===== config.mk =====
export PLATFORM = asap7
export DESIGN_NAME = if_id_stall_ctrl
export DESIGN_NICKNAME = d
export VERILOG_FILES = /design/src/rtl/pipe_pkg.sv /design/src/rtl/sat_counter.sv /design/src/rtl/if_id_stall_ctrl.sv
export SDC_FILE = /design/constraint.sdc
export NUM_CORES = 1
export LEC_CHECK = 0
export BUFFER_PORTS_ARGS = -buffer_cell BUFx3_ASAP7_75t_R
export CAP_MARGIN = 20
export CORE_AREA = 1 1 9.4 9.6
export CORNER = TC
export DETAILED_ROUTE_END_ITERATION = 10
export DIE_AREA = 0 0 10.4 10.6
export PLACE_DENSITY = 0.8
export SETUP_SLACK_MARGIN = 2.0
export SYNTH_ARGS = -nofsm -noshare
export SYNTH_HDL_FRONTEND = slang
export SYNTH_SLANG_ARGS = --single-unit

===== constraint.sdc =====
# times in ps, capacitances in fF
create_clock -name clk -period 400 [get_ports clk]
set_clock_uncertainty 15 [all_clocks]
set_input_delay 80 -clock clk [delete_from_list [all_inputs] [get_ports clk]]
set_output_delay 80 -clock clk [all_outputs]
set_load 2 [all_outputs]

===== src/rtl/pipe_pkg.sv =====
// Shared pipeline definitions: bubble encoding and the IF/ID interlock state type.
package pipe_pkg;

  // All-ones instruction word marks an empty (bubble) pipeline slot.
  localparam logic [31:0] BUBBLE_IR = 32'hFFFF_FFFF;

  typedef enum logic [0:0] {
    ST_RUN   = 1'b0,
    ST_STALL = 1'b1
  } pipe_state_e;

endpackage


===== src/rtl/sat_counter.sv =====
// Saturating up-counter: counts inc pulses, holds at all-ones, never wraps.
module sat_counter #(
  parameter int unsigned W = 16
) (
  input  logic         clk,
  input  logic         rst,
  input  logic         inc,
  output logic [W-1:0] q
);

  logic [W-1:0] cnt_q;
  logic [W-1:0] cnt_d;

  // Next count: step only when requested and not yet saturated.
  always_comb begin
    cnt_d = cnt_q;
    if (inc && (cnt_q != {W{1'b1}})) begin
      cnt_d = cnt_q + W'(1);
    end
  end

  // Count register with synchronous reset.
  always_ff @(posedge clk) begin
    if (rst) begin
      cnt_q <= '0;
    end else begin
      cnt_q <= cnt_d;
    end
  end

  assign q = cnt_q;

endmodule


===== src/rtl/if_id_stall_ctrl.sv =====
// IF/ID pipeline register with load-use interlock: holds fetch and injects
// STALL_CYCLES bubbles per hazard, handles branch flush, freeze and bubble stats.
module if_id_stall_ctrl
  import pipe_pkg::*;
#(
  parameter int unsigned STALL_CYCLES = 2,
  parameter int unsigned CNT_W        = 16
) (
  input  logic             clk,
  input  logic             rst,
  input  logic             en,
  input  logic [31:0]      IR_IF,
  input  logic             hasHazard,
  input  logic             flush,
  output logic [31:0]      IR_ID,
  output logic             pc_en,
  output logic             stalling,
  output logic [CNT_W-1:0] bubble_cnt
);

  // Bubbles still owed after the one inserted on the hazard edge itself.
  localparam logic [3:0] RemInit = 4'(STALL_CYCLES - 1);
  localparam bit         MultiCycle = (STALL_CYCLES > 1);

  pipe_state_e state_q, state_d;
  logic [3:0]  remaining_q, remaining_d;
  logic [31:0] ir_id_q, ir_id_d;
  logic        stall_now;

  // A hazard bubble is inserted this cycle unless frozen or flushed.
  assign stall_now = en & ~flush &
                     (((state_q == ST_RUN) & hasHazard) | (state_q == ST_STALL));
  assign pc_en     = ~stall_now;
  assign stalling  = stall_now;
  assign IR_ID     = ir_id_q;

  // Next-state for the interlock FSM, stall countdown and IF/ID register.
  always_comb begin
    state_d     = state_q;
    remaining_d = remaining_q;
    ir_id_d     = ir_id_q;
    if (en) begin
      unique case (state_q)
        ST_RUN: begin
          if (flush) begin
            ir_id_d = BUBBLE_IR;
          end else if (hasHazard) begin
            ir_id_d = BUBBLE_IR;
            if (MultiCycle) begin
              state_d     = ST_STALL;
              remaining_d = RemInit;
            end
          end else begin
            ir_id_d = IR_IF;
          end
        end
        ST_STALL: begin
          // hasHazard is ignored here: the held instruction is already interlocked.
          ir_id_d = BUBBLE_IR;
          if (!flush && (remaining_q > 4'd1)) begin
            remaining_d = remaining_q - 4'd1;
          end else begin
            state_d     = ST_RUN;
            remaining_d = 4'd0;
          end
        end
        default: begin
          state_d     = ST_RUN;
          remaining_d = 4'd0;
        end
      endcase
    end
  end

  // State, countdown and IF/ID register; reset aborts any stall in progress.
  always_ff @(posedge clk) begin
    if (rst) begin
      state_q     <= ST_RUN;
      remaining_q <= 4'd0;
      ir_id_q     <= BUBBLE_IR;
    end else begin
      state_q     <= state_d;
      remaining_q <= remaining_d;
      ir_id_q     <= ir_id_d;
    end
  end

  // Every hazard bubble (never a flush bubble) is counted.
  sat_counter #(
    .W(CNT_W)
  ) u_bubble_cnt (
    .clk(clk),
    .rst(rst),
    .inc(stall_now),
    .q  (bubble_cnt)
  );

endmodule

==> results of run 1 <==
[path summary, 6_finish.rpt]
check / from / to / slack, ps / cells past startpoint
setup / recovery: state_q / stalling / 58 / 3
hold / removal: rst / state_q / 19 / 2
setup reg to reg: u_bubble_cnt.q[1] / u_bubble_cnt.q[5] / 69 / 5
hold reg to reg: u_bubble_cnt.q[15] / u_bubble_cnt.q[15] / 47 / 1
[logic make-up after synthesis]
family / synth area share (%)
compound gates: 22.3
flops: 43.4
simple gates: 21.8
buf+inv: 10.6
xor+xnor: 1.93
[cell usage in the layout (no fill, tap or decap), types with 3 or more instances in the layout]
master,Yosys,layout
OA21x2,3,3
AND3x2,3,3
OR2x2,35,35
NAND2x1,5,5
AOI21x1,6,6
XNOR2x1,3,3
OR3x1,11,11
OAI21x1,9,9
AO21x1,6,6
AND3x1,4,4
DFFHQNx1,53,53
NOR2x1,8,8
OA22x2,32,32
INVx1,55,55
OA211x2,4,4
BUFx2,12,5
OR4x1,4,4
BUFx3,1,89
[power by group]
group	internal [uW]	leakage, uW	total (uW)	switching [uW]
logic	23.2	0.0334	42.1	18.8
clock network	32.3	0.000921	80.7	48.4
registers	160	0.0115	162	1.96
[cells in the mapped netlist, drive strengths merged]
cell type  number
AO211           1
AND4            2
NAND2           5
AND3            7
OR5             4
OA211           4
OR3            12
OA21            3
OR4             4
OAI21           9
AND2            3
AOI21           6
NOR2            8
DFFHQN         53
AND5            1
XNOR2           4
INV            55
OR2            36
BUF            16
NOR3            1
AO21            6
OA22           32
[area by class of cell]
class                   instances  area, um2  share of cell area [%]
clock buffers                   8      0.802                    1.79
inverters                      55       2.41                    5.36
multi-input cells             148       16.4                    36.4
flip-flops and latches         53       15.5                    34.4
well taps                      62       1.81                    4.02
repair buffers                 91       8.08                    18.0
[flip-flops by register name, summed over array words and instances (netlist names)]
name,count
state_q,1
u_bubble_cnt.q,16
remaining_q,4
IR_ID,32
[critical path, stage by stage (launching register included)]
cell	delay, ps
DFFHQNx1	83
AO211x2	55
INVx1	23
BUFx3	25
[routing by layer]
metal,vias to the layer above,track usage [%],wire length [um]
M7,-,0,0
M6,0,0,0
M5,0,2.66,33
M4,42,5.81,96
M3,146,14.6,299
M2,1252,13.2,223
M1,1048,-,-
[per-stage QoR]
step	total power, uW	instances	utilization, %	hold WS (ps)	instance area [um2]
after floorplan	197	272	-	44.5	35.6
after global placement	212	409	63.0	48.5	44.1
after detailed placement	212	409	63.0	49.4	44.1
after CTS	286	417	64.1	18.5	44.9
after global routing	292	417	64.1	17.0	44.9
final	285	417	64.1	18.6	44.9
==> run_results.csv, run 1 <==
group,metric,value,unit
final_layout,fin_nets,391,
synthesis,seq_area_frac_synth,43.4,%
timing,finalSetupViolCount,0,
power_and_ir_drop,max-vdd-ir-drop,0.00207,V
synthesis,synth_area_leaders,"DFFHQNx1 43%, OA22x2 13%, OR2x2 8.6%, INVx1 6.8%, OAI21x1 2.9%",
timing,rsz0062_at_grt,"no",
floorplan,die_w,10.4,um
global_routing,track_usage,7.38,%
clock_network,clock_path_buffers,2,
synthesis,synthCells,272,
route,firstDrtPassIters,4,
floorplan,die_y,10.6,um
placement,hpwl,510,um
floorplan,core-area,70.1,um2
run_status,status,"finished clean",
synthesis,ys_ff_latch,53,
clock_network,post_cts_resized,0,
synthesis,yosysTopAreaCell,"DFFHQNx1",
clock_network,clock-sinks,53,
power_and_ir_drop,cellPowerDensity,6350,mW/mm2
synthesis,avgSynthCellArea,0.131,um2
timing,fin_tns_setup,0,ps
floorplan,top_level_ports,87,
power_and_ir_drop,leakagePower,0.0458,uW
clock_network,clk_pin_slew,47,ps
placement,dp_slack,69.2,ps
route,drt_iter0_drc,34,
timing,slew_viol_final,0,
worst_setup_path,end_kind,"output pin",
final_layout,syn2layout_area_growth,26.2,%
worst_setup_path,path_max_fanout,9,
worst_setup_path,cp.arrival,247,ps
route,via_count,2488,
floorplan,die_area,110,um2
clock_network,cts_setup_buffers,0,
global_routing,grt_pass1_wl,1.08,mm
final_layout,filler_cell_count,378,
clock_network,cts_tree,"built",
placement,gp_congestion,0.525,
timing,period_needed,342,ps
final_layout,drive_above_1_share,52.1,%
global_routing,grt_overflow,0,
global_routing,grt_max_degree,35,
route,drt_wl_total,653,um
final_layout,n_antenna_cell,0,
floorplan,start_util,50.8,%
route,avgRoutedWirePerCell,1.57,um
synthesis,synthesis.nets,309,
clock_network,numCtsBuffers,5,
synthesis,ys_warn_count,1,
synthesis,synthesis.area,35.6,um2
worst_setup_path,cp-start-kind,"register",
timing,worst_pin_slew,107,ps
timing,max-slew-margin-rel,66.6,%
synthesis,synthDistinctLibCells,31,
route,ant_nets,0,
route,drc,0,
timing,fmax,2930,MHz
global_routing,grt_pass1_vias,2525,
timing,fin_ws,58.5,ps
synthesis,synth_top_area_share,43.4,%
clock_network,cts_hold_buf,0,
clock_network,htreeDepth,2,
worst_setup_path,required,305,ps
timing,post-route-period-util,85.4,%
timing,finalHoldViolations,0,
clock_network,clk_latency,58,ps
job,drv_cap,0,
placement,numPortBuffers,86,
hold_path,hp-class,"input pin to register",
clock_network,clockRootBuffer,"BUFx2",
route,routed_via_density,5.97,
worst_setup_path,crit_type,"register to output pin",
floorplan,rows,31,
No activity file was read; power rests on OpenSTA's default activity.
==> inputs of run 2 (changes only) <==
--- a/config.mk
+++ b/config.mk
@@ -7,11 +7,11 @@
 export LEC_CHECK = 0
 export BUFFER_PORTS_ARGS = -buffer_cell BUFx3_ASAP7_75t_R
 export CAP_MARGIN = 20
-export CORE_AREA = 1 1 9.4 9.6
+export CORE_AREA = 1 1 10 10.2
 export CORNER = TC
 export DETAILED_ROUTE_END_ITERATION = 10
-export DIE_AREA = 0 0 10.4 10.6
-export PLACE_DENSITY = 0.8
+export DIE_AREA = 0 0 11 11.2
+export PLACE_DENSITY = 0.71
 export SETUP_SLACK_MARGIN = 2.0
 export SYNTH_ARGS = -nofsm -noshare
 export SYNTH_HDL_FRONTEND = slang
==> constraint.sdc (replaced) <==
# times in ps, capacitances in fF
create_clock -name clk -period 400 [get_ports clk]
set_clock_uncertainty 15 [all_clocks]
set_input_delay 40 -clock clk [delete_from_list [all_inputs] [get_ports clk]]
set_output_delay 40 -clock clk [all_outputs]
set_load 2 [all_outputs]
==> run 2 against run 1 <==
Net effect:
- worst setup slack gained 5.9 ps
- via count rose by 7.0%
- combinational power up 13%
- wire length up 5.2%
- utilization down 4.9 points
- worst hold slack worse by 3.7 ps
- sequential cell count did not move
- clock power fell by 13%
- sequential power is essentially flat
- die area up 12%
- critical endpoint is now u_bubble_cnt.q[5]
- largest cell class unchanged
- highest routed layer unchanged
==> run_results.csv, run 2 (synthesis results as in run 1) <==
group,metric,value,unit
route,drc,0,
timing,finalHoldViolations,0,
final_layout,largest_reg_flops,32,
placement,gp_congestion,0.543,
route,wl_m2,259,um
placement,numPortBuffers,86,
power_and_ir_drop,leakagePower,0.0476,uW
final_layout,fin_nets,426,
global_routing,grt_overflow,0,
global_routing,track_usage,7.14,%
route,routed_via_density,5.84,
final_layout,drive_above_1_share,56.4,%
worst_setup_path,required,433,ps
clock_network,post_cts_resized,0,
final_layout,final_cells,456,
clock_network,clock-sinks,53,
timing,slew_viol_final,0,
worst_setup_path,cp_slowest_cell,"DFFHQNx1",
floorplan,start_util,44.6,%
global_routing,grt_pass1_wl,1.15,mm
timing,period_needed,336,ps
job,drv_cap,0,
worst_setup_path,reg2reg_to,"u_bubble_cnt.q[5]",
worst_setup_path,max_stage_delay,75,ps
timing,post-route-period-util,83.9,%
global_routing,grt_max_degree,39,
route,drt_iter0_drc,62,
timing,finalSetupViolCount,0,
worst_setup_path,endpoint,"u_bubble_cnt.q[5]",
floorplan,core-area,79.9,um2
clock_network,clockRootBuffer,"BUFx2",
global_routing,grt_pass1_vias,2721,
floorplan,rows,33,
clock_network,clk_latency,60,ps
route,avgRoutedWirePerCell,1.51,um
route,firstDrtPassIters,4,
floorplan,die_y,11.2,um
clock_network,cts_tree,"built",
timing,rsz0062_at_grt,"no",
final_layout,syn2layout_area_growth,32.9,%
route,wl_m4,56,um
floorplan,die_w,11,um
worst_setup_path,path_max_fanout,12,
placement,dp.cells,412,
worst_setup_path,cp.arrival,368,ps
worst_setup_path,ff2ff_path_depth,5,
clock_network,clk_pin_slew,52,ps
power_and_ir_drop,max-vdd-ir-drop,0.00165,V
worst_setup_path,r2r-start,"u_bubble_cnt.q[1]",
route,m3_length,323,um
placement,hpwl,493,um
final_layout,final_cell_mix,"90 x BUFx3, 55 x INVx1, 53 x DFFHQNx1, 41 x BUFx2, 35 x OR2x2",
worst_setup_path,cp-start-kind,"register",
clock_network,clock_path_buffers,2,
clock_network,htreeDepth,2,
worst_setup_path,crit_path_start,"u_bubble_cnt.q[1]",
final_layout,mostFrequentLayoutCell,"BUFx3",
final_layout,design_area,47.3,um2
route,ant_nets,0,
timing,max-slew-margin-rel,66.8,%
timing,worst_pin_slew,106,ps
placement,placed_area,44.0,um2
clock_network,cts_hold_buf,35,
worst_setup_path,ff2ff_setup_slack,64,ps
timing,fmax,2980,MHz
route,drt_wl_total,687,um
timing,fin_tns_setup,0,ps
final_layout,n_antenna_cell,0,
worst_setup_path,crit_chain,"OR5x2, OR3x2, OAI21x1, OR3x1, AND3x1",
route,via_count,2663,
worst_setup_path,end_kind,"register",
run_status,status,"finished clean",
power_and_ir_drop,fin_total_pwr,281,uW
worst_setup_path,crit_type,"register to register",
floorplan,die_area,123,um2
clock_network,numCtsBuffers,5,
power_and_ir_drop,cellPowerDensity,5930,mW/mm2
final_layout,fin_util,59.2,%
hold_path,hp-class,"input pin to register",
floorplan,top_level_ports,87,
clock_network,cts_setup_buffers,0,
## run 2: changes by cell type in the layout (fill, tap and decap cells not counted)
cell	change
INVx6	+1
BUFx3	+1
BUFx4f	-2
BUFx10	-1
BUFx6f	-2
BUFx2	+36
INVx3	+2
## run 2: worst min-delay path by stage
stage                       startpoint                 end  slack, ps  depth (start not counted)
floorplan           u_bubble_cnt.q[15]  u_bubble_cnt.q[15]         45                          1
global placement    u_bubble_cnt.q[15]  u_bubble_cnt.q[15]         47                          1
detailed placement  u_bubble_cnt.q[15]  u_bubble_cnt.q[15]         48                          1
CTS                           IR_IF[5]            IR_ID[5]        0.4                          3
global route                 IR_IF[26]           IR_ID[26]         12                          4
finish                       hasHazard      remaining_q[0]         15                          5
## run 2: stage by stage
stage	worst slack (ps)	hold WS, ps
2_1_floorplan	91.9	44.5
3_3_place_gp	73.7	47.2
3_5_place_dp	69.7	47.9
4_1_cts	64.8	0.380
5_1_grt	54.7	12.4
6_report	64.4	15.0
## run 2: worst max-delay path: cells and delay by family (launching register included)
| family | cells | cell delay [ps] |
|---|---|---|
| AO/OA/AOI/OAI | 1 | 55 |
| flip-flops | 1 | 75 |
| AND/OR/NAND/NOR | 4 | 178 |
## run 2: layout make-up
class                           count  area, um2
Fill cell                         465       32.6
Multi-Input combinational cell    148       16.4
Sequential cell                    53       15.5
Timing Repair Buffer              126       10.5
Inverter                           55       2.41
Tap cell                           66       1.92
Clock buffer                        5      0.365
Clock inverter                      3      0.262
## run 2: routing by layer
layer | up-vias | global-route usage (%) | share of wire (%)
M1 | 1118 | - | -
M2 | 1338 | 14.2 | 38
M3 | 146 | 14.4 | 47
M4 | 61 | 3.02 | 8.2
M5 | 0 | 3.37 | 6.7
M6 | 0 | 0 | 0
M7 | - | 0 | 0
## run 2: power by group
part / switching, uW / internal [uW]
Clock: 53.6 / 17.0
Combinational: 20.5 / 27.1
Sequential: 1.96 / 160
==> inputs of run 3 (changes only) <==
==> constraint.sdc (replaced) <==
# times in ps, capacitances in fF
create_clock -name clk -period 340 [get_ports clk]
set_clock_uncertainty 15 [all_clocks]
set_input_delay 34 -clock clk [delete_from_list [all_inputs] [get_ports clk]]
set_output_delay 34 -clock clk [all_outputs]
set_load 2 [all_outputs]
==> run 3 against run 2 <==
Net effect:
- sequential power rose by 18%
- combinational power increased by 20%
- first-iteration DRC count fell by 27%
- worst setup slack worse by 40 ps
- die area unchanged
- cell area grew 1.1%
- global-route usage is essentially flat
==> run_results.csv, run 3 (synthesis results as in run 1) <==
group,metric,value,unit
run_status,status,"finished clean",
hold_path,hp-class,"input pin to register",
power_and_ir_drop,max-vdd-ir-drop,0.00272,V
final_layout,mostFrequentLayoutCell,"BUFx3",
placement,numPortBuffers,86,
power_and_ir_drop,switching_share,25.3,%
route,routed_via_density,5.83,
power_and_ir_drop,internal-power,246,uW
route,drc,0,
power_and_ir_drop,seqPwrFrac,58.0,%
clock_network,clk_pin_slew,48,ps
worst_setup_path,end_kind,"register",
worst_setup_path,required,377,ps
final_layout,n_antenna_cell,0,
route,avgRoutedWirePerCell,1.49,um
power_and_ir_drop,power.switching,83.3,uW
clock_network,clk_latency,58,ps
timing,worst_pin_slew,78.5,ps
route,ant_nets,0,
timing,timing.hold.ws,10.2,ps
route,m3_length,330,um
hold_path,hold_path_end,"remaining_q[0]",
timing,finalHoldViolations,0,
final_layout,largest_reg_flops,32,
placement,gp_congestion,0.546,
final_layout,fin_nets,432,
power_and_ir_drop,cellPowerDensity,6890,mW/mm2
power_and_ir_drop,leakagePower,0.0486,uW
timing,period_needed,316,ps
clock_network,clock-sinks,53,
placement,hpwl,497,um
clock_network,htreeDepth,2,
worst_setup_path,cp-start-kind,"register",
worst_setup_path,crit_type,"register to register",
power_and_ir_drop,comb_power_share,17.3,%
timing,fin_tns_setup,0,ps
worst_setup_path,ff2ff_setup_slack,24,ps
final_layout,final_cell_mix,"96 x BUFx3, 55 x INVx1, 53 x DFFHQNx1, 42 x BUFx2, 35 x OR2x2",
route,wl_m2,248,um
floorplan,die_y,11.2,um
worst_setup_path,reg2reg_to,"u_bubble_cnt.q[10]",
global_routing,grt_max_degree,33,
clock_network,clockRootBuffer,"BUFx2",
timing,rsz0062_at_grt,"no",
floorplan,start_util,44.6,%
worst_setup_path,ff2ff_path_depth,5,
clock_network,cts_tree,"built",
worst_setup_path,cp.arrival,352,ps
route,wl_m4,56,um
route,firstDrtPassIters,3,
floorplan,core-area,79.9,um2
job,drv_cap,0,
floorplan,rows,33,
hold_path,hold_start,"hasHazard",
timing,finalSetupViolCount,0,
timing,fmax,3170,MHz
route,via_count,2693,
timing,max-slew-margin-rel,75.5,%
hold_path,hold_depth,5,
floorplan,die_area,123,um2
floorplan,die_w,11,um
worst_setup_path,path_max_fanout,7,
route,drt_wl_total,687,um
final_layout,drive_above_1_share,57.1,%
global_routing,grt_overflow,0,
timing,slew_viol_final,0,
placement,dp_slack,25.3,ps
global_routing,track_usage,7.09,%
route,routed.top_layer,"M5",
clock_network,cts_setup_buffers,0,
clock_network,clock_path_buffers,2,
final_layout,syn2layout_area_growth,34.3,%
timing,fin_ws,24.4,ps
global_routing,grt_pass1_wl,1.15,mm
route,drt_iter0_drc,45,
floorplan,top_level_ports,87,
clock_network,numCtsBuffers,5,
timing,post-route-period-util,92.8,%
global_routing,grt_pass1_vias,2815,
worst_setup_path,r2r-start,"u_bubble_cnt.q[4]",
power_and_ir_drop,p_clk_share,24.7,%
-- run 3: worst max-delay path by stage --
stage | startpoint | endpoint | slack, ps
after floorplan | u_bubble_cnt.q[0] | u_bubble_cnt.q[10] | 32
after global placement | u_bubble_cnt.q[4] | u_bubble_cnt.q[8] | 30
after detailed placement | u_bubble_cnt.q[4] | u_bubble_cnt.q[10] | 25
after CTS | u_bubble_cnt.q[4] | u_bubble_cnt.q[10] | 26
after global routing | u_bubble_cnt.q[4] | u_bubble_cnt.q[8] | 17
final | u_bubble_cnt.q[4] | u_bubble_cnt.q[10] | 24
-- run 3: power by group through the flow --
stage / sequential (uW) / clock, uW / combinational [uW]
2_1_floorplan: 199 / 0 / 32.5
3_3_place_gp: 199 / 0 / 49.7
3_5_place_dp: 199 / 0 / 50.0
4_1_cts: 191 / 83.2 / 57.4
5_1_grt: 191 / 88.0 / 59.7
6_report: 191 / 81.3 / 56.9
-- run 3: area by class of cell --
class | instances | area [um2]
clock buffer | 7 | 0.554
clock inverter | 1 | 0.0729
fill | 455 | 32.1
inverter | 55 | 2.41
multi-input combinational | 148 | 16.4
sequential | 53 | 15.5
tap | 66 | 1.92
timing repair buffer | 132 | 11.0
-- run 3: repair_timing --
item / 4_1_cts / 5_1_grt
resized for setup: 0 / 0
hold endpoints to repair: 40 / 0
hold buffers: 36 / 0
-- run 3: metal layers --
layer	vias to the layer above	global-route usage (%)
M7	-	0
M3	141	14.8
M2	1363	13.4
M6	0	0
M5	0	3.78
M4	59	2.79
M1	1130	-
-- run 3: worst max-delay path, cell delays in order, from the launching register on --
cell and delay (ps):
DFFHQNx1 69, OR5x2 70, OR3x2 50, OR4x1 57, OAI21x1 18, AND3x2 29
-- run 3: stage by stage --
stage,total power [uW],instances,instance area (um2),utilization [%]
after floorplan,232,272,35.6,-
after detailed placement,249,418,44.6,55.8
after global routing,339,462,47.8,59.9
after CTS,332,462,47.8,59.9
after global placement,249,418,44.6,55.8
final,329,462,47.8,59.9
